File: config.mk
export PLATFORM = ihp-sg13g2
export DESIGN_NAME = spawn_scheduler
export DESIGN_NICKNAME = d
export VERILOG_FILES = /design/src/rtl/spawn_scheduler.sv
export SDC_FILE = /design/constraint.sdc
export NUM_CORES = 1
export LEC_CHECK = 0
export ABC_CLOCK_PERIOD_IN_PS = 3270
export BUFFER_PORTS_ARGS = -buffer_cell sg13g2_buf_2
export CORE_AREA = 20 20 109 112
export CTS_CLUSTER_SIZE = 8
export DETAILED_ROUTE_END_ITERATION = 12
export DIE_AREA = 0 0 129 132
export PLACE_DENSITY = 0.72
export SETUP_SLACK_MARGIN = 0.5
export SLEW_MARGIN = 5
export SYNTH_ARGS = -nofsm -noshare
export SYNTH_HDL_FRONTEND = slang
export SYNTH_SLANG_ARGS = --single-unit
File: constraint.sdc
create_clock -name clk -period 3.27 [get_ports clk]
set_input_delay 0.327 -clock clk [delete_from_list [all_inputs] [get_ports clk]]
set_output_delay 0.327 -clock clk [all_outputs]
set_load 0.005 [all_outputs]
File: src/rtl/spawn_scheduler.sv
// -----------------------------------------------------------------------------
// spawn_scheduler
//
// Purpose:
//    Sequences alien spawn requests into event_core while a level is in play.
//    On start it derives a level-scaled spawn interval (in 10 Hz ticks) and a
//    per-level spawn quota, then repeatedly waits out the interval, holds off
//    while the field is at object capacity, and hands each spawn over with a
//    valid/ready handshake until the quota is exhausted. abort returns the
//    block to IDLE at any time.
//
// Optional feature macro:
//    SPAWN_JITTER_EN - adds input jitter[1:0]; every timer reload becomes
//                      interval + jitter, saturating at 2^CNT_W - 1.
//
// Ports:
//    clk            in   system clock
//    rst            in   asynchronous active-high reset
//    start          in   one-cycle pulse, latches level and begins a sequence
//    abort          in   one-cycle pulse, returns to IDLE (wins over start)
//    level          in   current level, sampled on start
//    tick           in   one-cycle 10 Hz strobe, synchronous to clk
//    object_count   in   live objects reported by event_core
//    spawn_ready    in   event_core accepts a spawn this cycle
//    jitter         in   (SPAWN_JITTER_EN only) extra ticks added on reload
//    spawn_valid    out  spawn request pending (state REQ)
//    spawn_done     out  quota exhausted (state DONE)
//    busy           out  high in WAIT, HOLD and REQ
//    spawned_count  out  handshakes completed in the current sequence
// -----------------------------------------------------------------------------
module spawn_scheduler #(
   parameter int LEVEL_SIZE    = 4,
   parameter int CNT_W         = 8,
   parameter int BASE_INTERVAL = 50,
   parameter int INTERVAL_STEP = 5,
   parameter int MIN_INTERVAL  = 10,
   parameter int BASE_QUOTA    = 6,
   parameter int QUOTA_STEP    = 2,
   parameter int MAX_OBJECTS   = 8
) (
   input  logic                  clk,
   input  logic                  rst,
   input  logic                  start,
   input  logic                  abort,
   input  logic [LEVEL_SIZE-1:0] level,
   input  logic                  tick,
   input  logic [3:0]            object_count,
   input  logic                  spawn_ready,
`ifdef SPAWN_JITTER_EN
   input  logic [1:0]            jitter,
`endif
   output logic                  spawn_valid,
   output logic                  spawn_done,
   output logic                  busy,
   output logic [CNT_W-1:0]      spawned_count
);

   // Start arithmetic is carried out wide enough that step*level cannot wrap.
   localparam int CALC_W = CNT_W + LEVEL_SIZE;

   localparam logic [CALC_W-1:0] BASE_I_C  = CALC_W'(BASE_INTERVAL);
   localparam logic [CALC_W-1:0] STEP_I_C  = CALC_W'(INTERVAL_STEP);
   localparam logic [CALC_W-1:0] MIN_I_C   = CALC_W'(MIN_INTERVAL);
   localparam logic [CALC_W-1:0] BASE_Q_C  = CALC_W'(BASE_QUOTA);
   localparam logic [CALC_W-1:0] STEP_Q_C  = CALC_W'(QUOTA_STEP);
   localparam logic [CALC_W-1:0] CNT_MAX_C = CALC_W'((2 ** CNT_W) - 1);

   typedef enum logic [2:0] {
      ST_IDLE = 3'd0,
      ST_WAIT = 3'd1,
      ST_HOLD = 3'd2,
      ST_REQ  = 3'd3,
      ST_DONE = 3'd4
   } state_t;

   // interval = max(MIN, BASE - STEP*level); an underflowing difference clamps
   // to MIN as well. The result is also capped to the counter range.
   function automatic logic [CNT_W-1:0] calc_interval(input logic [LEVEL_SIZE-1:0] lvl);
      logic [CALC_W-1:0] lvl_w;
      logic [CALC_W-1:0] reduction;
      logic [CALC_W-1:0] diff;
      logic [CALC_W-1:0] res;
      lvl_w     = {{CNT_W{1'b0}}, lvl};
      reduction = STEP_I_C * lvl_w;
      diff      = BASE_I_C - reduction;
      res       = ((BASE_I_C > reduction) && (diff > MIN_I_C)) ? diff : MIN_I_C;
      res       = (res > CNT_MAX_C) ? CNT_MAX_C : res;
      return res[CNT_W-1:0];
   endfunction

   // quota = min(2^CNT_W - 1, BASE + STEP*level).
   function automatic logic [CNT_W-1:0] calc_quota(input logic [LEVEL_SIZE-1:0] lvl);
      logic [CALC_W-1:0] lvl_w;
      logic [CALC_W-1:0] sum;
      lvl_w = {{CNT_W{1'b0}}, lvl};
      sum   = BASE_Q_C + (STEP_Q_C * lvl_w);
      sum   = (sum > CNT_MAX_C) ? CNT_MAX_C : sum;
      return sum[CNT_W-1:0];
   endfunction

   state_t             state_q, state_d;
   logic [CNT_W-1:0]   timer_q, timer_d;
   logic [CNT_W-1:0]   interval_q, interval_d;
   logic [CNT_W-1:0]   quota_q, quota_d;
   logic [CNT_W-1:0]   spawned_count_q, spawned_count_d;
   logic               spawn_valid_q, spawn_valid_d;
   logic               spawn_done_q, spawn_done_d;
   logic               busy_q, busy_d;

   logic [CNT_W-1:0]   start_interval;
   logic [CNT_W-1:0]   start_quota;
   logic [CNT_W-1:0]   start_reload;
   logic [CNT_W-1:0]   next_reload;
   logic [CNT_W-1:0]   count_inc;
   logic               at_capacity;

`ifdef SPAWN_JITTER_EN
   // Adds the jitter ticks to a reload value, saturating at the counter max.
   function automatic logic [CNT_W-1:0] reload_value(input logic [CNT_W-1:0] base,
                                                     input logic [1:0]       jit);
      logic [CNT_W:0] sum;
      sum = {1'b0, base} + {{(CNT_W-1){1'b0}}, jit};
      return sum[CNT_W] ? {CNT_W{1'b1}} : sum[CNT_W-1:0];
   endfunction
`else
   // Without jitter the timer reloads the exact interval.
   function automatic logic [CNT_W-1:0] reload_value(input logic [CNT_W-1:0] base,
                                                     input logic [1:0]       jit);
      logic [1:0] unused_jit;
      unused_jit = jit;
      return base;
   endfunction
`endif

   // Derived values used by the next-state logic.
   always_comb begin
      start_interval = calc_interval(level);
      start_quota    = calc_quota(level);
`ifdef SPAWN_JITTER_EN
      start_reload   = reload_value(start_interval, jitter);
      next_reload    = reload_value(interval_q, jitter);
`else
      start_reload   = reload_value(start_interval, 2'b00);
      next_reload    = reload_value(interval_q, 2'b00);
`endif
      count_inc      = spawned_count_q + CNT_W'(1);
      at_capacity    = (32'(object_count) >= MAX_OBJECTS);
   end

   // Next-state, timer, latched-parameter and counter logic.
   always_comb begin
      state_d         = state_q;
      timer_d         = timer_q;
      interval_d      = interval_q;
      quota_d         = quota_q;
      spawned_count_d = spawned_count_q;

      if (abort) begin
         // spawned_count deliberately holds so the aborted progress stays visible
         state_d = ST_IDLE;
      end else begin
         case (state_q)
            ST_IDLE, ST_DONE: begin
               if (start) begin
                  interval_d      = start_interval;
                  quota_d         = start_quota;
                  timer_d         = start_reload;
                  spawned_count_d = {CNT_W{1'b0}};
                  state_d         = ST_WAIT;
               end else begin
                  state_d = state_q;
               end
            end
            ST_WAIT: begin
               if (tick) begin
                  if (timer_q == CNT_W'(1)) begin
                     state_d = at_capacity ? ST_HOLD : ST_REQ;
                  end else begin
                     timer_d = timer_q - CNT_W'(1);
                  end
               end else begin
                  state_d = ST_WAIT;
               end
            end
            ST_HOLD: begin
               // ticks are ignored here; only capacity matters
               if (!at_capacity) begin
                  state_d = ST_REQ;
               end else begin
                  state_d = ST_HOLD;
               end
            end
            ST_REQ: begin
               // the timer is frozen and any coincident tick is discarded
               if (spawn_ready) begin
                  spawned_count_d = count_inc;
                  if (count_inc == quota_q) begin
                     state_d = ST_DONE;
                  end else begin
                     timer_d = next_reload;
                     state_d = ST_WAIT;
                  end
               end else begin
                  state_d = ST_REQ;
               end
            end
            default: begin
               state_d = ST_IDLE;
            end
         endcase
      end
   end

   // Output decode from the next state so the flopped outputs track state_q.
   always_comb begin
      spawn_valid_d = (state_d == ST_REQ);
      spawn_done_d  = (state_d == ST_DONE);
      busy_d        = (state_d == ST_WAIT) || (state_d == ST_HOLD) || (state_d == ST_REQ);
   end

   // State, datapath and output registers.
   always_ff @(posedge clk or posedge rst) begin
      if (rst) begin
         state_q         <= ST_IDLE;
         timer_q         <= {CNT_W{1'b0}};
         interval_q      <= {CNT_W{1'b0}};
         quota_q         <= {CNT_W{1'b0}};
         spawned_count_q <= {CNT_W{1'b0}};
         spawn_valid_q   <= 1'b0;
         spawn_done_q    <= 1'b0;
         busy_q          <= 1'b0;
      end else begin
         state_q         <= state_d;
         timer_q         <= timer_d;
         interval_q      <= interval_d;
         quota_q         <= quota_d;
         spawned_count_q <= spawned_count_d;
         spawn_valid_q   <= spawn_valid_d;
         spawn_done_q    <= spawn_done_d;
         busy_q          <= busy_d;
      end
   end

   assign spawn_valid   = spawn_valid_q;
   assign spawn_done    = spawn_done_q;
   assign busy          = busy_q;
   assign spawned_count = spawned_count_q;

endmodule

File: ihp-sg13g2_excerpts/config.mk
# From ihp-sg13g2/config.mk (excerpt)
# A value set with ?= is a default, which the design's own settings replace.
export DONT_USE_CELLS += \
sg13g2_lgcp_1 \
sg13g2_sighold \
sg13g2_slgcp_1 \
sg13g2_dfrbp_2
export IO_PLACER_V ?= Metal2
export IO_PLACER_H ?= Metal3
export MIN_ROUTING_LAYER    ?= Metal2
export MAX_ROUTING_LAYER    ?= Metal5
File: ihp-sg13g2_excerpts/tech.lef
# From ihp-sg13g2/lef/sg13g2_tech.lef (excerpt)
LAYER Metal1
  TYPE ROUTING ;
  DIRECTION HORIZONTAL ;
  PITCH 0.42 ;
  WIDTH 0.16 ;
END Metal1
LAYER Metal2
  TYPE ROUTING ;
  DIRECTION VERTICAL ;
  PITCH 0.48 ;
  WIDTH 0.20 ;
END Metal2
LAYER Metal3
  TYPE ROUTING ;
  DIRECTION HORIZONTAL ;
  PITCH 0.42 ;
  WIDTH 0.20 ;
END Metal3
LAYER Metal4
  TYPE ROUTING ;
  DIRECTION VERTICAL ;
  PITCH 0.48 ;
  WIDTH 0.20 ;
END Metal4
LAYER Metal5
  TYPE ROUTING ;
  DIRECTION HORIZONTAL ;
  PITCH 0.42 ;
  WIDTH 0.20 ;
END Metal5
# From ihp-sg13g2/lef/sg13g2_stdcell.lef (excerpt)
SITE CoreSite
  CLASS CORE ;
  SIZE 0.48 BY 3.78 ;
END CoreSite
File: ihp-sg13g2_excerpts/setRC.tcl
# From ihp-sg13g2/setRC.tcl (excerpt)
# Resistance in kohm and capacitance in pF, per um of wire. Final timing uses extracted values instead.
set_layer_rc -layer Metal2 -resistance 2.53519E-03 -capacitance 1.69121E-04
set_layer_rc -layer Metal3 -resistance 1.54329E-03 -capacitance 1.82832E-04
set_layer_rc -layer Metal4 -resistance 6.31424E-04 -capacitance 1.66454E-04
set_layer_rc -layer Metal5 -resistance 6.84051E-04 -capacitance 8.57431E-05
set_wire_rc -signal -resistance 2.07259E-03 -capacitance 1.73072E-04
set_wire_rc -clock -resistance 2.48603E-03 -capacitance 1.44812E-04
File: ihp-sg13g2_excerpts/cells.lib
/* Excerpt of the cell library that the flow read, with its values unchanged. Cells: for some kinds
   of gate, the type with the most total area after synthesis. It also covers part of the worst
   setup path after synthesis. Some of that path's arcs have their delay table, with only the index
   points near the path's slews and loads. Of an arc's conditions, only those that set its delay on
   the path are kept. Further tables are examples, with their first few index points only.
   Everything else is left out. */
/* ihp-sg13g2/lib/sg13g2_stdcell_typ_1p20V_25C.lib */
library (sg13g2_stdcell_typ_1p20V_25C) {
  delay_model : table_lookup;
  capacitive_load_unit (1,pf);
  leakage_power_unit : "1pW";
  time_unit : "1ns";
  voltage_unit : "1V";
  nom_temperature : 25;
  nom_voltage : 1.2;
  operating_conditions (sg13g2_stdcell_typ_1p20V_25C) {
    process : 1;
    temperature : 25;
    voltage : 1.2;
  }
  power_lut_template (POWER_7x7ds1) {
    variable_1 : input_transition_time;
    variable_2 : total_output_net_capacitance;
  }
  lu_table_template (TIMING_DELAY_7x7ds1) {
    variable_1 : input_net_transition;
    variable_2 : total_output_net_capacitance;
  }
  power_lut_template (passive_POWER_7x1ds1) {
    variable_1 : input_transition_time;
  }
  cell (sg13g2_buf_8) {
    area : 23.5872;
    pin (X) {
      direction : "output";
      function : "A";
      timing () {
        related_pin : "A";
        timing_sense : positive_unate;
        timing_type : combinational;
        cell_rise (TIMING_DELAY_7x7ds1) {
          index_1 ("0.174, 0.3294");
          index_2 ("0.001, 0.1872");
          values ( \
            "0.118276, 0.194256", \
            "0.153844, 0.234287" \
          );
        }
      }
    }
    pin (A) {
      direction : "input";
      capacitance : 0.00856578;
    }
  }
  cell (sg13g2_dfrbpq_1) {
    area : 48.9888;
    cell_leakage_power : 510.516;
    pin (Q) {
      direction : "output";
      function : "IQ";
      timing () {
        related_pin : "CLK";
        timing_sense : non_unate;
        timing_type : rising_edge;
        cell_rise (TIMING_DELAY_7x7ds1) {
          index_1 ("0.0186, 0.0966, 0.174");
          index_2 ("0.001, 0.0234, 0.039, 0.0648");
          values ( \
            "0.156312, 0.221556, 0.264872, 0.336742", \
            "0.193883, 0.259702, 0.303134, 0.374646", \
            "0.219552, 0.28525, 0.328671, 0.400172" \
          );
        }
      }
    }
    pin (CLK) {
      direction : "input";
      capacitance : 0.00276968;
      internal_power () {
        rise_power (passive_POWER_7x1ds1) {
          index_1 ("0.0186, 0.0966, 0.174");
          values ( \
            "0.0110468, 0.0106605, 0.0106869" \
          );
        }
      }
    }
    pin (D) {
      direction : "input";
      capacitance : 0.00141962;
    }
    pin (RESET_B) {
      direction : "input";
      capacitance : 0.00508666;
    }
    ff (IQ,IQN) {
      clear : "RESET_B'";
      clocked_on : "CLK";
      next_state : "D";
    }
  }
  cell (sg13g2_nand2_1) {
    area : 7.2576;
    cell_leakage_power : 81.2456;
    pin (Y) {
      direction : "output";
      function : "!(A*B)";
    }
    pin (A) {
      direction : "input";
      capacitance : 0.00288593;
    }
    pin (B) {
      direction : "input";
      capacitance : 0.00297812;
    }
  }
  cell (sg13g2_nand4_1) {
    area : 10.8864;
    pin (Y) {
      direction : "output";
      function : "!(A*B*C*D)";
      timing () {
        related_pin : "D";
        timing_sense : negative_unate;
        timing_type : combinational;
        cell_fall (TIMING_DELAY_7x7ds1) {
          index_1 ("0.0186, 0.0966");
          index_2 ("0.001, 0.0234, 0.039");
          values ( \
            "0.0829563, 0.26089, 0.383439", \
            "0.108794, 0.289985, 0.412895" \
          );
        }
      }
    }
    pin (A) {
      direction : "input";
      capacitance : 0.00287103;
    }
    pin (B) {
      direction : "input";
      capacitance : 0.00301034;
    }
    pin (C) {
      direction : "input";
      capacitance : 0.00302907;
    }
    pin (D) {
      direction : "input";
      capacitance : 0.00299934;
    }
  }
  cell (sg13g2_nor2_1) {
    area : 7.2576;
    cell_leakage_power : 82.9235;
    pin (Y) {
      direction : "output";
      function : "!(A+B)";
    }
    pin (A) {
      direction : "input";
      capacitance : 0.00304068;
    }
    pin (B) {
      direction : "input";
      capacitance : 0.00291906;
    }
  }
  cell (sg13g2_o21ai_1) {
    area : 9.072;
    cell_leakage_power : 126.64;
    pin (Y) {
      direction : "output";
      function : "!((A1+A2)*B1)";
      timing () {
        related_pin : "B1";
        timing_sense : negative_unate;
        timing_type : combinational;
        when : "(!A1 * A2)";
        cell_rise (TIMING_DELAY_7x7ds1) {
          index_1 ("0.0186, 0.0966");
          index_2 ("0.001, 0.0234");
          values ( \
            "0.0262113, 0.103863", \
            "0.049992, 0.147256" \
          );
        }
      }
      internal_power () {
        related_pin : "B1";
        rise_power (POWER_7x7ds1) {
          index_1 ("0.0186, 0.0966");
          index_2 ("0.001, 0.0234, 0.039");
          values ( \
            "0.00172614, 0.00224959, 0.00224182", \
            "0.00156982, 0.00200902, 0.00204874" \
          );
        }
      }
    }
    pin (A1) {
      direction : "input";
      capacitance : 0.00337155;
    }
    pin (A2) {
      direction : "input";
      capacitance : 0.0033406;
    }
    pin (B1) {
      direction : "input";
      capacitance : 0.00320963;
    }
  }
  cell (sg13g2_xnor2_1) {
    area : 14.5152;
    cell_leakage_power : 194.767;
    pin (Y) {
      direction : "output";
      function : "!(A^B)";
    }
    pin (A) {
      direction : "input";
      capacitance : 0.00562179;
    }
    pin (B) {
      direction : "input";
      capacitance : 0.00508831;
    }
  }
}
# The excerpt's cells in the synthesized netlist
# synth_cell_usage
cell_type	n	total_area_um2
dfrbpq_1	32	1567.6
o21ai_1	36	326.6
nand2_1	28	203.2
nor2_1	22	159.7
xnor2_1	9	130.6
buf_8	2	47.2
nand4_1	3	32.7
types not in the excerpt (23)	100	1008.7
all cells	232	3476.2

# Worst setup path after synthesis, arc by arc
# No wires, ideal clock.
# synth_path_start
path_type	reg-to-reg
launch_clk_at_ns	0.0000
# synth_path_arcs
cell_type	arc	edges	input_slew_ns	load_pF	cell_delay_ns	t_out_ns
dfrbpq_1	CLK -> Q	rise -> rise	0.0000	0.0313	0.2343	0.2343
and4_2	C -> X	rise -> rise	0.1346	0.0122	0.2290	0.4632
nand4_1	D -> Y	rise -> fall	0.0608	0.0055	0.1330	0.5962
a221oi_1	A2 -> Y	fall -> rise	0.1100	0.0062	0.1993	0.7956
nand2_1	B -> Y	rise -> fall	0.1482	0.0060	0.0952	0.8908
o21ai_1	A2 -> Y	fall -> rise	0.0721	0.0230	0.2383	1.1291
buf_8	A -> X	rise -> rise	0.2590	0.0469	0.1570	1.2862
nand2_2	B -> Y	rise -> fall	0.0465	0.0031	0.0469	1.3331
o21ai_1	B1 -> Y	fall -> rise	0.0378	0.0014	0.0336	1.3666
# synth_capture
t_arrival_ns	1.3666
t_required_ns	3.1425
path_slack_ns	1.7759

==> run metrics <==
Hold Path Class register to register; htree depth 3; Yosys reg bits 32; crit path to timer_q[4]; clock power share 19.9%; register area share after synthesis a little under half; I/O pin count 25; Placeable Area 0.00772 sq mm; fin crit share approximately three fifths; reg2reg setup slack 1270 ps; initial antenna violation count 0; Post-Layout Cell Count 268; max cap viols 0; gr usage total 5.17%; row cnt 23; largest net degree at the start of global routing 9; dpl hpwl roughly 4400 microns; Well Taps 0; Comb pwr share 14.8%; Synth Flop Type dfrbpq_1; fmax ~0.5 GHz; Final #Nets 284; WP buf/inv 1; DRT iter0 DRCs 82; element type at the critical path end register; Final Hold Fails 0; I/O Buffers 21; slack of the critical path 1270 ps; CTS tree built; worst endpoint required time 3380 ps; Final setup viols 0; worst path arrival time about 2100 ps; Pint about 0.77 mW; Largest delay share family, worst path compound AO/OA/AOI/OAI gates; vias 1634; critical path, cell by cell and4_2, nand4_1, a221oi_1, nand2_1, o21ai_1, buf_1, mux2_2; Worst Path Max Fanout 8; Max Slew Vio Count 0; RSZ-0062 raised after global routing false; die height around 130 microns; area grow syn2layout 9.55%; worst-margin pin slew 422 ps; synthesized area per cell 15.0 sq um; max-fanout violation count 0; CP startpoint spawned_count[2]; wire length per cell 21.6 microns; final WL 5800 microns; CTS hold repair buffers 0; peak supply drop 1.57 mV; worst hold slack 291 ps; Seq pwr share ~65%; clock buffer depth 2; DR DRC count 0; Netlist cell types 30; grt ovf 0; latest clock arrival within the worst-skew pair ~220 ps; ant diodes 0; Die X 129 microns; number of global-route vias before repair 1724; layout cell share with drive strength beyond 1 14.2%; GR Metal2 Demand/Resource between 10% and 20%; crit path max-delay cell type o21ai_1; Ys Warns 1; dpl ws 1280 ps; DRT antenna net count 0; RR Startpoint spawned_count[2]; first-pass GRT wire length 9840 microns; DP Cell Count approximately 260; PwrDens 255 mW/mm^2; post-CTS setup buffer count 0; nature of the critical path startpoint register; setup TNS 0 ps; Sw Pwr 0.198 mW; starting density of the core between 40% and 50%; Pre-antenna DRT Iters 4; Sw Ratio around 20%; Mapped Area 0.00348 sq mm; GRT busiest layer Metal2; syn_nets 246; die area 0.0170 sq mm; Vias per Instance about 6.1; capturing point of the worst reg2reg path timer_q[4]; GPL Wtd Cong 0.490; setup skew after layout 3.31 ps; clk slew on worst S/H paths 40 ps; Gate Count Post-Synth 232; GR Util Metal4 0%; status completed; Static Leak 257 nW; clock sink total 32; critical path class register to register; CTS root buffer buf_4; Max stage delay on crit path 370 ps; Final min period between 1500 and 2000 ps; TritonCTS buffer count 9; Slew HR 83.2%; Metal3 Use GR 8.67%; WP depth 7; reg2reg path depth 7; CTS resizes 0
==> worst min-delay path, delay by kind of cell (launching register included) <==
kind	cells	cell delay [ps]
AO/OA/AOI/OAI	1	40
flip-flops	1	180
AND/OR/NAND/NOR	1	40
==> worst min path at each step <==
stage / start / endpoint / slack (ps) / cells after the start
3_3_place_gp: interval_q[0] / interval_q[0] / 270 / 2
6_report: interval_q[0] / interval_q[0] / 290 / 2
2_1_floorplan: interval_q[3] / interval_q[3] / 260 / 2
3_5_place_dp: interval_q[0] / interval_q[0] / 280 / 2
5_1_grt: abort / busy / 280 / 2
4_1_cts: abort / busy / 280 / 2
==> cells in the final DEF, fill, tap and decap left out, drive strengths merged, types with 4 or more instances in the layout <==
master and count:
buf 43, o21ai 36, dfrbpq 32, nand2 32, nor2 23, a21oi 12, inv 10, nand2b 10
nand3 9, nor2b 9, nor3 9, xnor2 9, mux2 6, a21o 5, a22oi 4
==> power by group through the flow <==
stage / Combinational (mW) / Sequential, mW / Clock [mW]
final: 0.143 / 0.634 / 0.193
after global routing: 0.160 / 0.639 / 0.214
after CTS: 0.143 / 0.635 / 0.198
after detailed placement: 0.142 / 0.641 / 0
after global placement: 0.139 / 0.639 / 0
after floorplan: 0.115 / 0.631 / 0
==> synth_stat cells (4+ instances only) <==
master    number  area share [%]
a21o_1         5             1.8
a22oi_1        4             1.2
o21ai_1       36             9.4
nand2_2        4             1.3
a21oi_1       11             2.9
nand3_1        9             2.3
nand2b_1      10             2.6
inv_1         10             1.6
buf_1          5             1.0
dfrbpq_1      32              45
xnor2_1        9             3.8
nor3_1         9             2.3
mux2_1         5             2.6
nand2_1       28             5.8
nor2b_1        9             2.3
nor2_1        22             4.6
==> final cells by class <==
class / instances / area [sq um]
Inverter: 10 / 54.4
Clock buffer: 9 / 131
Sequential cell: 32 / 1570
Multi-Input combinational cell: 183 / 1770
Timing Repair Buffer: 34 / 285
Fill cell: 476 / 3910
==> sequential cells by signal (all words and copies together), names as in the netlist <==
register and count:
quota_q 5, state_q 2, spawned_count 8, spawn_valid 1, spawn_done 1, timer_q 8, interval_q 6, busy 1
==> routing by layer <==
metal / share of wire, % / wire length [microns] / vias to the layer above
Metal5: 0 / 0 / -
Metal4: 1.2 / 67 / 0
Metal3: 47 / 2700 / 14
Metal2: 52 / 3030 / 727
Metal1: - / - / 893
==> cell families (layout without fill, tap and decap cells) <==
kind of cell	Yosys count	in the layout	synth area share, %
compound gates	58	58	16.2
xor+xnor	12	12	5.01
buf+inv	17	53	3.97
flops	32	32	45.1
mux	6	6	3.18
simple gates	107	107	26.6
==> per-stage QoR <==
step                      area, sq um  util, %  total power, mW
final                            3810     49.3            0.970
after global routing             3810     49.3             1.01
after CTS                        3810     49.3            0.976
after detailed placement         3680     47.6            0.783
after global placement           3680     47.6            0.779
after floorplan                  3480        -            0.746
No activity file was read; power rests on OpenSTA's default activity.
